<file path="src/rtl/alu_issue_if.sv">
// Issue-stage bus: fetch handshake, ALU operand/result link, write-back and debug taps.
`ifndef ALU_OP_AMT
`define ALU_OP_AMT 8
`endif

interface alu_issue_if #(
    parameter int unsigned data_bus_size = 8,
    parameter int unsigned reg_amt       = 8
);
    localparam int unsigned ra = $clog2(reg_amt);
    localparam int unsigned ow = $clog2(`ALU_OP_AMT);

    logic                     instr_valid;
    logic [ow+3*ra-1:0]       instr;
    logic                     instr_ready;
    logic [data_bus_size-1:0] alu_A;
    logic [data_bus_size-1:0] alu_B;
    logic [ow-1:0]            alu_op;
    logic [data_bus_size-1:0] alu_result;
    logic                     wb_valid;
    logic [ra-1:0]            wb_addr;
    logic [data_bus_size-1:0] wb_data;
    logic [ra-1:0]            dbg_addr;
    logic [data_bus_size-1:0] dbg_data;
    logic [15:0]              retired;

    modport master (
        output instr_valid, instr, alu_result, dbg_addr,
        input  instr_ready, alu_A, alu_B, alu_op, wb_valid, wb_addr, wb_data, dbg_data, retired
    );

    modport slave (
        input  instr_valid, instr, alu_result, dbg_addr,
        output instr_ready, alu_A, alu_B, alu_op, wb_valid, wb_addr, wb_data, dbg_data, retired
    );
endinterface

</file>
<file path="src/rtl/alu_issue.sv">
// Issue/write-back stage: reads the regfile with forwarding, holds ALU operands for one
// execute cycle and writes the ALU result back.
`ifndef ALU_OP_AMT
`define ALU_OP_AMT 8
`endif

module alu_issue #(
    parameter int unsigned data_bus_size = 8,
    parameter int unsigned reg_amt       = 8
) (
    input logic         clk,
    input logic         rst_n,
    alu_issue_if.slave  bus
);
    localparam int unsigned ra = $clog2(reg_amt);
    localparam int unsigned ow = $clog2(`ALU_OP_AMT);
    localparam logic [ow-1:0] OpNop = '0;
    localparam logic [ow-1:0] OpLdi = ow'(1);

    logic [data_bus_size-1:0] regs_q [reg_amt];
    logic                     ready_q;
    logic                     ex_valid_q, ex_valid_d;
    logic [ra-1:0]            ex_rd_q, ex_rd_d;
    logic [ow-1:0]            op_q, op_d;
    logic [data_bus_size-1:0] a_q, a_d;
    logic [data_bus_size-1:0] b_q, b_d;
    logic [15:0]              retired_q;

    logic [ow-1:0]            dec_op;
    logic [ra-1:0]            dec_rd, dec_rs1, dec_rs2;
    logic [2*ra-1:0]          imm_raw;
    logic [data_bus_size-1:0] imm;
    logic                     accept, fwd_en, wb_en;
    logic [data_bus_size-1:0] opnd_a, opnd_b;

    assign dec_op  = bus.instr[ow+3*ra-1 -: ow];
    assign dec_rd  = bus.instr[3*ra-1 -: ra];
    assign dec_rs1 = bus.instr[2*ra-1 -: ra];
    assign dec_rs2 = bus.instr[ra-1:0];
    assign imm_raw = {dec_rs1, dec_rs2};
    assign imm     = data_bus_size'(imm_raw);

    assign accept = bus.instr_valid && ready_q;
    assign wb_en  = ex_valid_q && (op_q != OpNop) && (ex_rd_q != '0);
    // Forwarding mirrors write-back, so r0 and bubbles are never forwarded.
    assign fwd_en = wb_en;
    assign opnd_a = (fwd_en && ex_rd_q == dec_rs1) ? bus.alu_result : regs_q[dec_rs1];
    assign opnd_b = (fwd_en && ex_rd_q == dec_rs2) ? bus.alu_result : regs_q[dec_rs2];

    always_comb begin
        ex_valid_d = accept;
        ex_rd_d    = '0;
        op_d       = OpNop;
        a_d        = '0;
        b_d        = '0;
        if (accept) begin
            ex_rd_d = dec_rd;
            op_d    = dec_op;
            if (dec_op == OpLdi) begin
                a_d = imm;
            end else if (dec_op != OpNop) begin
                a_d = opnd_a;
                b_d = opnd_b;
            end
        end
    end

    always_ff @(posedge clk or negedge rst_n) begin
        if (!rst_n) begin
            ready_q    <= 1'b0;
            ex_valid_q <= 1'b0;
            ex_rd_q    <= '0;
            op_q       <= '0;
            a_q        <= '0;
            b_q        <= '0;
            retired_q  <= '0;
        end else begin
            ready_q    <= 1'b1;
            ex_valid_q <= ex_valid_d;
            ex_rd_q    <= ex_rd_d;
            op_q       <= op_d;
            a_q        <= a_d;
            b_q        <= b_d;
            if (ex_valid_q) retired_q <= retired_q + 16'd1;
        end
    end

    always_ff @(posedge clk or negedge rst_n) begin
        if (!rst_n) begin
            for (int unsigned i = 0; i < reg_amt; i++) regs_q[i] <= '0;
        end else if (wb_en) begin
            regs_q[ex_rd_q] <= bus.alu_result;
        end
    end

    assign bus.instr_ready = ready_q;
    assign bus.alu_A       = a_q;
    assign bus.alu_B       = b_q;
    assign bus.alu_op      = op_q;
    assign bus.wb_valid    = wb_en;
    assign bus.wb_addr     = ex_rd_q;
    assign bus.wb_data     = bus.alu_result;
    assign bus.dbg_data    = regs_q[bus.dbg_addr];
    assign bus.retired     = retired_q;
endmodule
</file>
<file path="src/flat_wrapper.sv">
// flat-port wrapper written by rule: the top's interface ports become plain ports
module alu_issue_flat 
#(
    parameter int unsigned data_bus_size = 8,
    parameter int unsigned reg_amt       = 8
)
  (clk, rst_n, bus_instr_valid, bus_instr, bus_alu_result, bus_dbg_addr, bus_instr_ready, bus_alu_A, bus_alu_B, bus_alu_op, bus_wb_valid, bus_wb_addr, bus_wb_data, bus_dbg_data, bus_retired);
  alu_issue_if #(.data_bus_size(data_bus_size), .reg_amt(reg_amt)) bus_i ();
  input logic clk;
  input logic rst_n;
  input wire logic [$bits(bus_i.instr_valid)-1:0] bus_instr_valid;
  input wire logic [$bits(bus_i.instr)-1:0] bus_instr;
  input wire logic [$bits(bus_i.alu_result)-1:0] bus_alu_result;
  input wire logic [$bits(bus_i.dbg_addr)-1:0] bus_dbg_addr;
  output wire logic [$bits(bus_i.instr_ready)-1:0] bus_instr_ready;
  output wire logic [$bits(bus_i.alu_A)-1:0] bus_alu_A;
  output wire logic [$bits(bus_i.alu_B)-1:0] bus_alu_B;
  output wire logic [$bits(bus_i.alu_op)-1:0] bus_alu_op;
  output wire logic [$bits(bus_i.wb_valid)-1:0] bus_wb_valid;
  output wire logic [$bits(bus_i.wb_addr)-1:0] bus_wb_addr;
  output wire logic [$bits(bus_i.wb_data)-1:0] bus_wb_data;
  output wire logic [$bits(bus_i.dbg_data)-1:0] bus_dbg_data;
  output wire logic [$bits(bus_i.retired)-1:0] bus_retired;
  assign bus_i.instr_valid = bus_instr_valid;
  assign bus_i.instr = bus_instr;
  assign bus_i.alu_result = bus_alu_result;
  assign bus_i.dbg_addr = bus_dbg_addr;
  assign bus_instr_ready = bus_i.instr_ready;
  assign bus_alu_A = bus_i.alu_A;
  assign bus_alu_B = bus_i.alu_B;
  assign bus_alu_op = bus_i.alu_op;
  assign bus_wb_valid = bus_i.wb_valid;
  assign bus_wb_addr = bus_i.wb_addr;
  assign bus_wb_data = bus_i.wb_data;
  assign bus_dbg_data = bus_i.dbg_data;
  assign bus_retired = bus_i.retired;
  alu_issue #(.data_bus_size(data_bus_size), .reg_amt(reg_amt)) u_core (.clk(clk), .rst_n(rst_n), .bus(bus_i));
endmodule
</file>
<file path="config.mk">
export PLATFORM = asap7
export DESIGN_NAME = alu_issue_flat
export DESIGN_NICKNAME = d
export VERILOG_FILES = /design/src/rtl/alu_issue_if.sv /design/src/rtl/alu_issue.sv /design/src/flat_wrapper.sv
export SDC_FILE = /design/constraint.sdc
export NUM_CORES = 1
export LEC_CHECK = 0
export BUFFER_PORTS_ARGS = -buffer_cell BUFx4_ASAP7_75t_R
export CORE_MARGIN = 2.5
export CORE_UTILIZATION = 40
export CORNER = TC
export CTS_CLUSTER_SIZE = 40
export DETAILED_ROUTE_END_ITERATION = 16
export HOLD_SLACK_MARGIN = 10.0
export RECOVER_POWER = 100
export SLEW_MARGIN = 10
export SYNTH_ARGS = -nofsm -noshare
export SYNTH_HDL_FRONTEND = slang
export SYNTH_SLANG_ARGS = --single-unit
</file>
<file path="constraint.sdc">
# times in ps, capacitances in fF
create_clock -name clk -period 360 [get_ports clk]
set_clock_uncertainty 15 [all_clocks]
set_input_delay 72 -clock clk [delete_from_list [all_inputs] [get_ports clk]]
set_output_delay 72 -clock clk [all_outputs]
set_load 0.5 [all_outputs]
</file>
==> results.md, run 1 <==
- Hold path endpoint: u_core.regs_q[25]
- Combinational power share: 34.1%
- GRT Overall Usage: 6.88%
- Via count: 6685
- Setup ws final: 8.29 ps
- Worst-Skew Late Latency: 68 ps
- Outcome: finished clean
- Slowest stage delay, CP: 80 ps
- Area leader, netlist: DFFASRHQNx1
- Reg2reg start: u_core.ex_valid_q
- Fraction of layout cells with a size suffix above 1: 38.0%
- Max Freq: 2840 MHz
- CTS H-tree lvls: 3
- CTS tree: done
- Area grow syn2layout: 18.6%
- Worst vdd ir: 2.09 mV
- Psw: 267 uW
- DIE AREA: 394 sq um
- Via-to-Cell Ratio: 6.97
- IO Pins: 82
- Final period util: 97.7%
- Vias in the first global route: 5929
- Most frequent cells in the layout: NAND2x1, TIEHIx1, DFFASRHQNx1
- Reg-to-reg slack, setup: 26 ps
- Inserted Diodes: 0
- CP Class: flop to primary output
- Non-filler cells, final: 959
- Design Power: 732 uW
- Ys Warns: 1
- Internal power: 465 uW
- Most common cell after layout, fill and taps aside: NAND2x1
- Clk sink count: 96
- Die width: 19.9 um
- Adder-Cell Fraction of Synth Area: 0%
- GPL Wtd Cong: 0.586
- Post-synthesis compound-gate area fraction: 26.2%
- R2R depth: 5
- Yosys cell types: 23
- Largest family of logic cells by synthesized area: compound AO/OA/AOI/OAI gates
- Initial Util: 40.9%
- CP cell instances: AND2x2 -> AO21x1 -> OAI21x1 -> OA21x2 -> BUFx4
- Final period demand of the worst path: 352 ps
- Core ar.: 216 sq um
- # Max-Cap Violations: 0
- Avg WL per Cell: 2.35 um
- Placed insts: 925
- Synthesized area per cell: 0.130 sq um
- Crit path arrival time: 265 ps
- Top post-synthesis cells by area: DFFASRHQNx1, NAND2x1, OA21x2
- Worst slew pin tran: 236 ps
- M3 WL: 1060 um
- Worst slew margin: 26.3%
- Post-synthesis xor/xnor area fraction: 3.29%
- Req. time, crit path: 273 ps
- Critical Path Fanout Max: 4
- DR WL M4: 212 um
- Hold depth: 2
- Drt first-iter violations: 150
- Synthesis-stage register bit count: 96
- Leakage: 78.9 nW
- Hold wc startpoint: bus_alu_result[1]
- RR Endpoint: u_core.bus.retired[14]
- M2 WL: 896 um
- Setup Total Neg Slack: 0 ps
- Sequential Power Share: 40.8%
- Share of the synthesized area in the top cell type: 41.2%
- Worst setup EP type: primary output
- Clock-pin slew on the worst setup and hold paths: 32 ps
- Input/output buffers: 81
- Final setup fails: 0
- Antenna violation net count after detailed routing: 0
- Simple-gate share of the synthesized area: 19.6%
- Pre-CTS setup slack: 21.9 ps
- Clk buf depth: 2
- Seq/Total Area, Yosys: 41.2%
- Startpoint Class: flop
- Share of power burned in the clock network: 25.1%
- GRT overflow: 0
- Fin nets: 872
- CTS buffer count: 9
- Hold Crit Class: input port to flop
- Hold_ws: 24.3 ps
- DP HPWL: 1790 um
- Die Y-Extent: 19.9 um
- Largest net degree at the start of global routing: 48
- DRC Markers: 0
- Worst path slowest cell: DFFASRHQNx1
- P per Cell Area: 6990 nW/um^2
- Syn Std Cell Area: 88.3 sq um
- Cell count after synthesis: 677
- 1st-pass router iterations: 4
- Detailed Route WL: 2260 um
- Hold Vio Cnt, Final: 0
- Net Sw Frac: 36.5%
- Max Slew Vio Count: 0
- RSZ-0062 raised after global routing: false
- Root Buffer: BUFx4
- First-pass GRT wire length: 3400 um
- Row count: 54
==> sequential cells by signal, indices dropped and copies added, names as in the netlist <==
| register | cells |
|---|---|
| u_core.regs_q | 56 |
| u_core.bus.retired | 16 |
| u_core.bus.alu_A | 8 |
| u_core.bus.alu_B | 8 |
| u_core.bus.alu_op | 3 |
| u_core.bus.wb_addr | 3 |
| u_core.bus.instr_ready | 1 |
| u_core.ex_valid_q | 1 |
==> per-layer routing <==
| layer | part of all wire, % | track usage [%] | vias to the layer above |
|---|---|---|---|
| M7 | 0 | 0 | - |
| M5 | 3.9 | 2.09 | 0 |
| M6 | 0 | 0 | 0 |
| M4 | 9.4 | 1.68 | 58 |
| M1 | - | - | 2484 |
| M3 | 47 | 13.4 | 407 |
| M2 | 40 | 16.3 | 3736 |
==> worst max-delay path, delay by kind of cell (launching register included) <==
family                 cells  cell delay, ps
AOI/OAI and AO/OA          3              60
buffers and inverters      1              23
DFF                        1              80
and+or+nand+nor            1              32
==> cell usage after synthesis <==
| master | count |
|---|---|
| OA21x2 | 94 |
| AND2x2 | 16 |
| XNOR2x2 | 10 |
| AO32x1 | 6 |
| NOR2x1 | 16 |
| AND3x1 | 24 |
| XOR2x2 | 7 |
| OA22x2 | 6 |
| OA211x2 | 46 |
| NAND2x1 | 110 |
| XNOR2x1 | 1 |
| OR3x1 | 18 |
| INVx1 | 94 |
| DFFASRHQNx1 | 96 |
| OAI21x1 | 12 |
| AO31x2 | 1 |
| BUFx2 | 60 |
| TIEHIx1 | 1 |
| AO221x1 | 15 |
| OR5x1 | 3 |
| OR2x2 | 5 |
| OR4x1 | 4 |
| AO21x1 | 32 |
==> cell families (layout without fill, tap and decap cells) <==
family                 after synthesis  count (layout)
AO/OA/AOI/OAI                      212             212
AND/OR/NAND/NOR                    196             196
buffers and inverters              154             232
flip-flops                          96              96
XOR/XNOR                            18              18
other                                1              97
==> repair_timing <==
action / 4_1_cts / 5_1_grt
setup endpoints to repair: 0 / 4
gates resized for setup: 0 / 0
setup buffers: 0 / 10
hold buffers: 7 / 1
endpoints found under the hold margin: 24 / 1
==> worst max path at each step <==
stage | slack [ps] | cells after the start | end | from
after CTS | 0.6 | 5 | bus_dbg_data[4] | u_core.regs_q[12]
after global placement | 26 | 7 | bus_dbg_data[1] | bus_dbg_addr[1]
after detailed placement | 22 | 7 | bus_dbg_data[0] | bus_dbg_addr[1]
after floorplan | 2 | 5 | u_core.bus.retired[14] | u_core.ex_valid_q
final | 8 | 5 | bus_dbg_data[3] | u_core.regs_q[11]
after global routing | 0.7 | 5 | bus_dbg_data[7] | u_core.regs_q[15]
==> power groups by stage <==
stage / sequential (mW) / clock [mW] / combinational, mW
finish: 0.299 / 0.184 / 0.250
global route: 0.301 / 0.197 / 0.263
CTS: 0.299 / 0.187 / 0.250
detailed placement: 0.307 / 0 / 0.248
global placement: 0.307 / 0 / 0.246
floorplan: 0.301 / 0 / 0.178
==> through the flow <==
stage               area [sq um]  util (%)
global route                 105      48.5
detailed placement           102      47.2
floorplan                   92.5         -
finish                       105      48.5
global placement             102      47.2
CTS                          104      48.3
==> cell type report <==
type,instances,area (sq um)
clock inverter,6,0.816
sequential,96,36.4
tap,108,3.15
inverter,94,4.11
fill,1166,111
timing repair buffer,122,11.5
multi-input combinational,426,43.3
tie,97,4.24
clock buffer,10,1.12
(Power assumes the default switching activity.)
==> run 2, diff against run 1 <==
- CELL_PAD_IN_SITES_DETAIL_PLACEMENT: unset -> 1
- CELL_PAD_IN_SITES_GLOBAL_PLACEMENT: unset -> 1
- PLACE_DENSITY_LB_ADDON: unset -> 0.1
==> run 2 against run 1 <==
Net effect: worst setup slack gained 0.73 ps; sequential power is essentially flat; sequential share of layout area is essentially flat; first-iteration DRC count grew 11%; non-clock buffer count grew 3; via count grew 0.96%; final cell count grew 0.21%; count of clock-buffer cells in the layout grew 1; worst hold slack gained 0.80 ps; clock power grew 4%; design area is essentially flat; maximum frequency grew 0.21%; largest cell class unchanged.
==> results.md, run 2 (synthesis results as in run 1) <==
- IO Pins: 82
- DIE AREA: 394 sq um
- Internal power: 476 uW
- 1st-pass router iterations: 3
- Input/output buffers: 81
- Drt first-iter violations: 166
- Detailed Route WL: 2490 um
- Outcome: finished clean
- Row count: 54
- Worst vdd ir: 1.79 mV
- Antenna violation net count after detailed routing: 0
- Crit path launch: u_core.regs_q[14]
- GRT Overall Usage: 7.56%
- Vias in the first global route: 6334
- Worst slew pin tran: 271 ps
- Max Freq: 2850 MHz
- Hold Vio Cnt, Final: 0
- GPL Wtd Cong: 0.575
- Top reg by flops: u_core.regs_q
- Die Y-Extent: 19.9 um
- Clk sink count: 96
- Worst-Skew Late Latency: 68 ps
- Critical Path Fanout Max: 4
- Final period util: 97.5%
- CP Class: flop to primary output
- First-pass GRT wire length: 3690 um
- Slowest stage delay, CP: 79 ps
- Placed Area: 101 sq um
- Worst path slowest cell: DFFASRHQNx1
- Startpoint Class: flop
- CTS buffer count: 9
- Largest net degree at the start of global routing: 61
- CTS H-tree lvls: 3
- Final period demand of the worst path: 351 ps
- Area taken by multi-input logic gates: 43.3 sq um
- Max Slew Vio Count: 0
- Final Core Density: 48.6%
- CTS tree: done
- M2 WL: 927 um
- Via-to-Cell Ratio: 7.02
- FF+latch area: 36.4 sq um
- Sequential Power Share: 39.7%
- Hold Crit Class: input port to flop
- Initial Util: 40.9%
- Most frequent cells in the layout: NAND2x1, TIEHIx1, DFFASRHQNx1
- Finished layout cell area: 105 sq um
- Net Sw Frac: 36.2%
- Hold wc startpoint: bus_instr[7]
- M3 WL: 1260 um
- Via count: 6749
- Clock-pin slew on the worst setup and hold paths: 30 ps
- Reg2reg start: u_core.bus.retired[2]
- Fin nets: 875
- Inserted Diodes: 0
- # Max-Cap Violations: 0
- Fillers: 1514
- DRC Markers: 0
- Worst slew margin: 15.4%
- Delay-heaviest family, CP: flip-flops
- Die width: 19.9 um
- Buf+Inv Stages, Crit Path: 1
- P per Cell Area: 7130 nW/um^2
- Core ar.: 216 sq um
- GRT overflow: 0
- Crit path arrival time: 264 ps
- Final setup fails: 0
- Combinational power share: 34.6%
- Req. time, crit path: 273 ps
- Avg WL per Cell: 2.59 um
- Fraction of layout cells with a size suffix above 1: 38.1%
- Area grow syn2layout: 18.7%
- DP HPWL: 1900 um
- Leakage: 79.6 nW
- Psw: 270 uW
- Clk buf depth: 2
- Max reg flops: 56
- Most common cell after layout, fill and taps aside: NAND2x1
- Root Buffer: BUFx4
- CP cell instances: AND2x2 -> AO21x1 -> OAI21x1 -> OA21x2 -> BUFx4
- DR WL M4: 189 um
- Share of power burned in the clock network: 25.7%
- Top sig layer: M5
- Worst setup EP type: primary output
[run 2: timing repair]
| item | in CTS | in global routing |
|---|---|---|
| endpoints found under the setup margin | 3 | 7 |
| pin swaps | 0 | 3 |
| hold buffers | 7 | 2 |
| resized for setup | 0 | 0 |
| hold endpoints to repair | 42 | 4 |
| setup buffers | 3 | 14 |
[run 2: layout make-up]
class | instances | share of cell area, %
tie cells | 97 | 4.05
clock inverters | 4 | 0.417
repair buffers | 125 | 11.2
clock buffers | 11 | 1.27
inverters | 94 | 3.92
multi-input cells | 426 | 41.4
well taps | 108 | 3.01
flip-flops and latches | 96 | 34.7
[run 2: worst reg2reg max path: cells and delay by family (launching register included)]
family        cells  stage delay, ps
simple gates      4             218
flops             1              70
xor+xnor          1              31
[run 2: path summary, 6_finish.rpt]
path,endpoint,slack (ps),depth (start not counted)
setup / recovery,bus_dbg_data[6],9,5
hold / removal,u_core.bus.wb_addr[1],25,3
setup reg to reg,u_core.bus.retired[14],14,5
hold reg to reg,u_core.bus.retired[15],51,2
max in group asynchronous,u_core.regs_q[52],100,4
min in group asynchronous,u_core.bus.retired[6],37,3
[run 2: routing by layer]
metal  GRT usage [%]  vias up
M6                 0        0
M1                 -     2490
M7                 0        -
M5              2.51        0
M2              16.5     3844
M4              1.75       76
M3              15.9      339
[run 2: power by group through the flow]
stage | Clock, mW | Sequential, mW | Combinational, mW
2_1_floorplan | 0 | 0.301 | 0.178
3_3_place_gp | 0 | 0.305 | 0.249
3_5_place_dp | 0 | 0.306 | 0.252
4_1_cts | 0.195 | 0.298 | 0.256
5_1_grt | 0.204 | 0.299 | 0.272
6_report | 0.192 | 0.296 | 0.259
[run 2: stage by stage]
step                worst slack (ps)  power (mW)  cells  hold WS [ps]   TNS, ps
global route                -0.00741       0.774    961          19.4  -0.00741
detailed placement              7.85       0.558    920          52.6         0
CTS                             2.03       0.749    945          10.7         0
global placement                12.5       0.554    920          51.4         0
finish                          9.02       0.747    961          25.1         0
floorplan                       1.92       0.479    773          35.8         0
==> run 3, diff against run 2 <==
- CORE_UTILIZATION: 40 -> 35
- CTS_BUF_LIST: unset -> BUFx8_ASAP7_75t_R
==> run 3 against run 2 <==
Net effect: combinational power is 5% lower; via count decreased by 1.9%; sequential power up 2%; critical path type is now flop to flop; utilization down 6.8 points; non-clock buffer count decreased by 23; worst setup slack improved by 6.5 ps; sequential share of layout area is 0.40 points higher.
==> results.md, run 3 (synthesis results as in run 1) <==
- Outcome: finished clean
- Initial Util: 35.6%
- Fraction of layout cells with a size suffix above 1: 36.3%
- Core ar.: 248 sq um
- Root Buffer: BUFx8
- DIE AREA: 436 sq um
- Hold Vio Cnt, Final: 0
- GRT overflow: 0
- Clk buf depth: 2
- DP HPWL: 1970 um
- Critical Path Fanout Max: 4
- CTS buffer count: 9
- CTS tree: done
- Max Freq: 2900 MHz
- Post-CTS setup buffer count: 0
- GPL Wtd Cong: 0.580
- Final setup fails: 0
- # hold bufs at CTS: 0
- Via count: 6623
- Largest net degree at the start of global routing: 48
- Final period demand of the worst path: 345 ps
- RSZ-0062 raised after global routing: false
- Avg WL per Cell: 2.62 um
- CP Class: flop to flop
- Die Y-Extent: 20.9 um
- GRT Overall Usage: 6.77%
- Inserted Diodes: 0
- Row count: 58
- First-pass GRT wire length: 3680 um
- Area grow syn2layout: 17.4%
- Most common cell after layout, fill and taps aside: NAND2x1
- Detailed Route WL: 2490 um
- Post-CTS resize count: 0
- Most frequent cell on the critical path: OR5x1
- Worst slew margin: 33.1%
- Top reg by flops: u_core.regs_q
- Die width: 20.9 um
- Hold_ws: 23.0 ps
- # Max-Cap Violations: 0
- Max Slew Vio Count: 0
- Startpoint Class: flop
- Via-to-Cell Ratio: 6.99
- Antenna violation net count after detailed routing: 0
- Worst slew pin tran: 214 ps
- M3 WL: 1220 um
- Pre-CTS setup slack: 17.9 ps
- Worst setup EP type: flop
- Final period util: 95.7%
- Input/output buffers: 81
- Worst path slowest cell: DFFASRHQNx1
- DRC Markers: 0
- Clk sink count: 96
- Placed insts: 931
- Hold Crit Class: input port to flop
- IO Pins: 82
- Drt first-iter violations: 205
- Crit path arrival time: 368 ps
- 1st-pass router iterations: 4
- Setup Total Neg Slack: 0 ps
- Req. time, crit path: 384 ps
- DR WL M4: 164 um
- Clock-pin slew on the worst setup and hold paths: 19 ps
- Most frequent cells in the layout: NAND2x1, TIEHIx1, DFFASRHQNx1
- Vias in the first global route: 6167
- P per Cell Area: 7350 nW/um^2
- M2 WL: 1010 um
- CTS H-tree lvls: 3
- CP cell instances: OR5x1 -> OR5x1 -> OR5x1 -> OR3x1 -> XNOR2x2
- Max reg flops: 56
- Slowest stage delay, CP: 66 ps
- Fin nets: 852
- Leakage: 77.0 nW
- Worst vdd ir: 2.09 mV
- Worst-Skew Late Latency: 57 ps
- Non-filler cells, final: 947
- Setup ws final: 15.5 ps
## run 3: cell types whose count changed in the layout (fill, tap and decap cells not counted), sizes merged
cell,delta
BUF,-24
INV,+2
## run 3: where the power goes
group / internal (mW) / switching (mW) / leakage, nW / total (mW)
Sequential: 0.261 / 0.0406 / 14.6 / 0.302
Combinational: 0.135 / 0.111 / 59.6 / 0.246
Clock: 0.101 / 0.113 / 2.82 / 0.214
## run 3: layout make-up
cell class	count	area, sq um
inverters	94	4.11
tie cells	97	4.24
flip-flops and latches	96	36.4
well taps	116	3.38
fillers	1568	144
repair buffers	102	9.94
clock buffers	10	1.75
multi-input cells	426	43.3
clock inverters	6	0.423
## run 3: metal layers
layer	global-route usage (%)	share of wire (%)	up-vias
M1	-	-	2444
M2	15.3	41	3836
M3	13.7	49	281
M4	1.75	6.6	62
M5	2.05	3.9	0
M6	0	0	0
M7	0	0	-
## run 3: per-stage QoR
step	power, mW	area (sq um)	util [%]
6_report	0.762	104	41.8
5_1_grt	0.790	104	41.8
4_1_cts	0.771	104	42.0
3_5_place_dp	0.558	102	41.1
3_3_place_gp	0.556	102	41.1
2_1_floorplan	0.479	92.5	-
## run 3: worst paths after layout
| path | to | depth (start not counted) | slack [ps] | start |
|---|---|---|---|---|
| setup / recovery | u_core.bus.retired[14] | 5 | 15 | u_core.bus.retired[2] |
| min in group asynchronous | u_core.bus.retired[5] | 1 | 32 | rst_n |
| hold reg to reg | u_core.bus.retired[15] | 2 | 53 | u_core.bus.retired[15] |
| setup reg to reg | u_core.bus.retired[14] | 5 | 15 | u_core.bus.retired[2] |
| hold / removal | u_core.bus.wb_addr[0] | 2 | 23 | bus_instr[6] |
| max in group asynchronous | u_core.regs_q[48] | 2 | 135 | rst_n |
## run 3: critical path, delay by kind of cell, from the launching register on
family	cells	cell delay, ps
simple gates	4	215
flops	1	66
xor+xnor	1	31
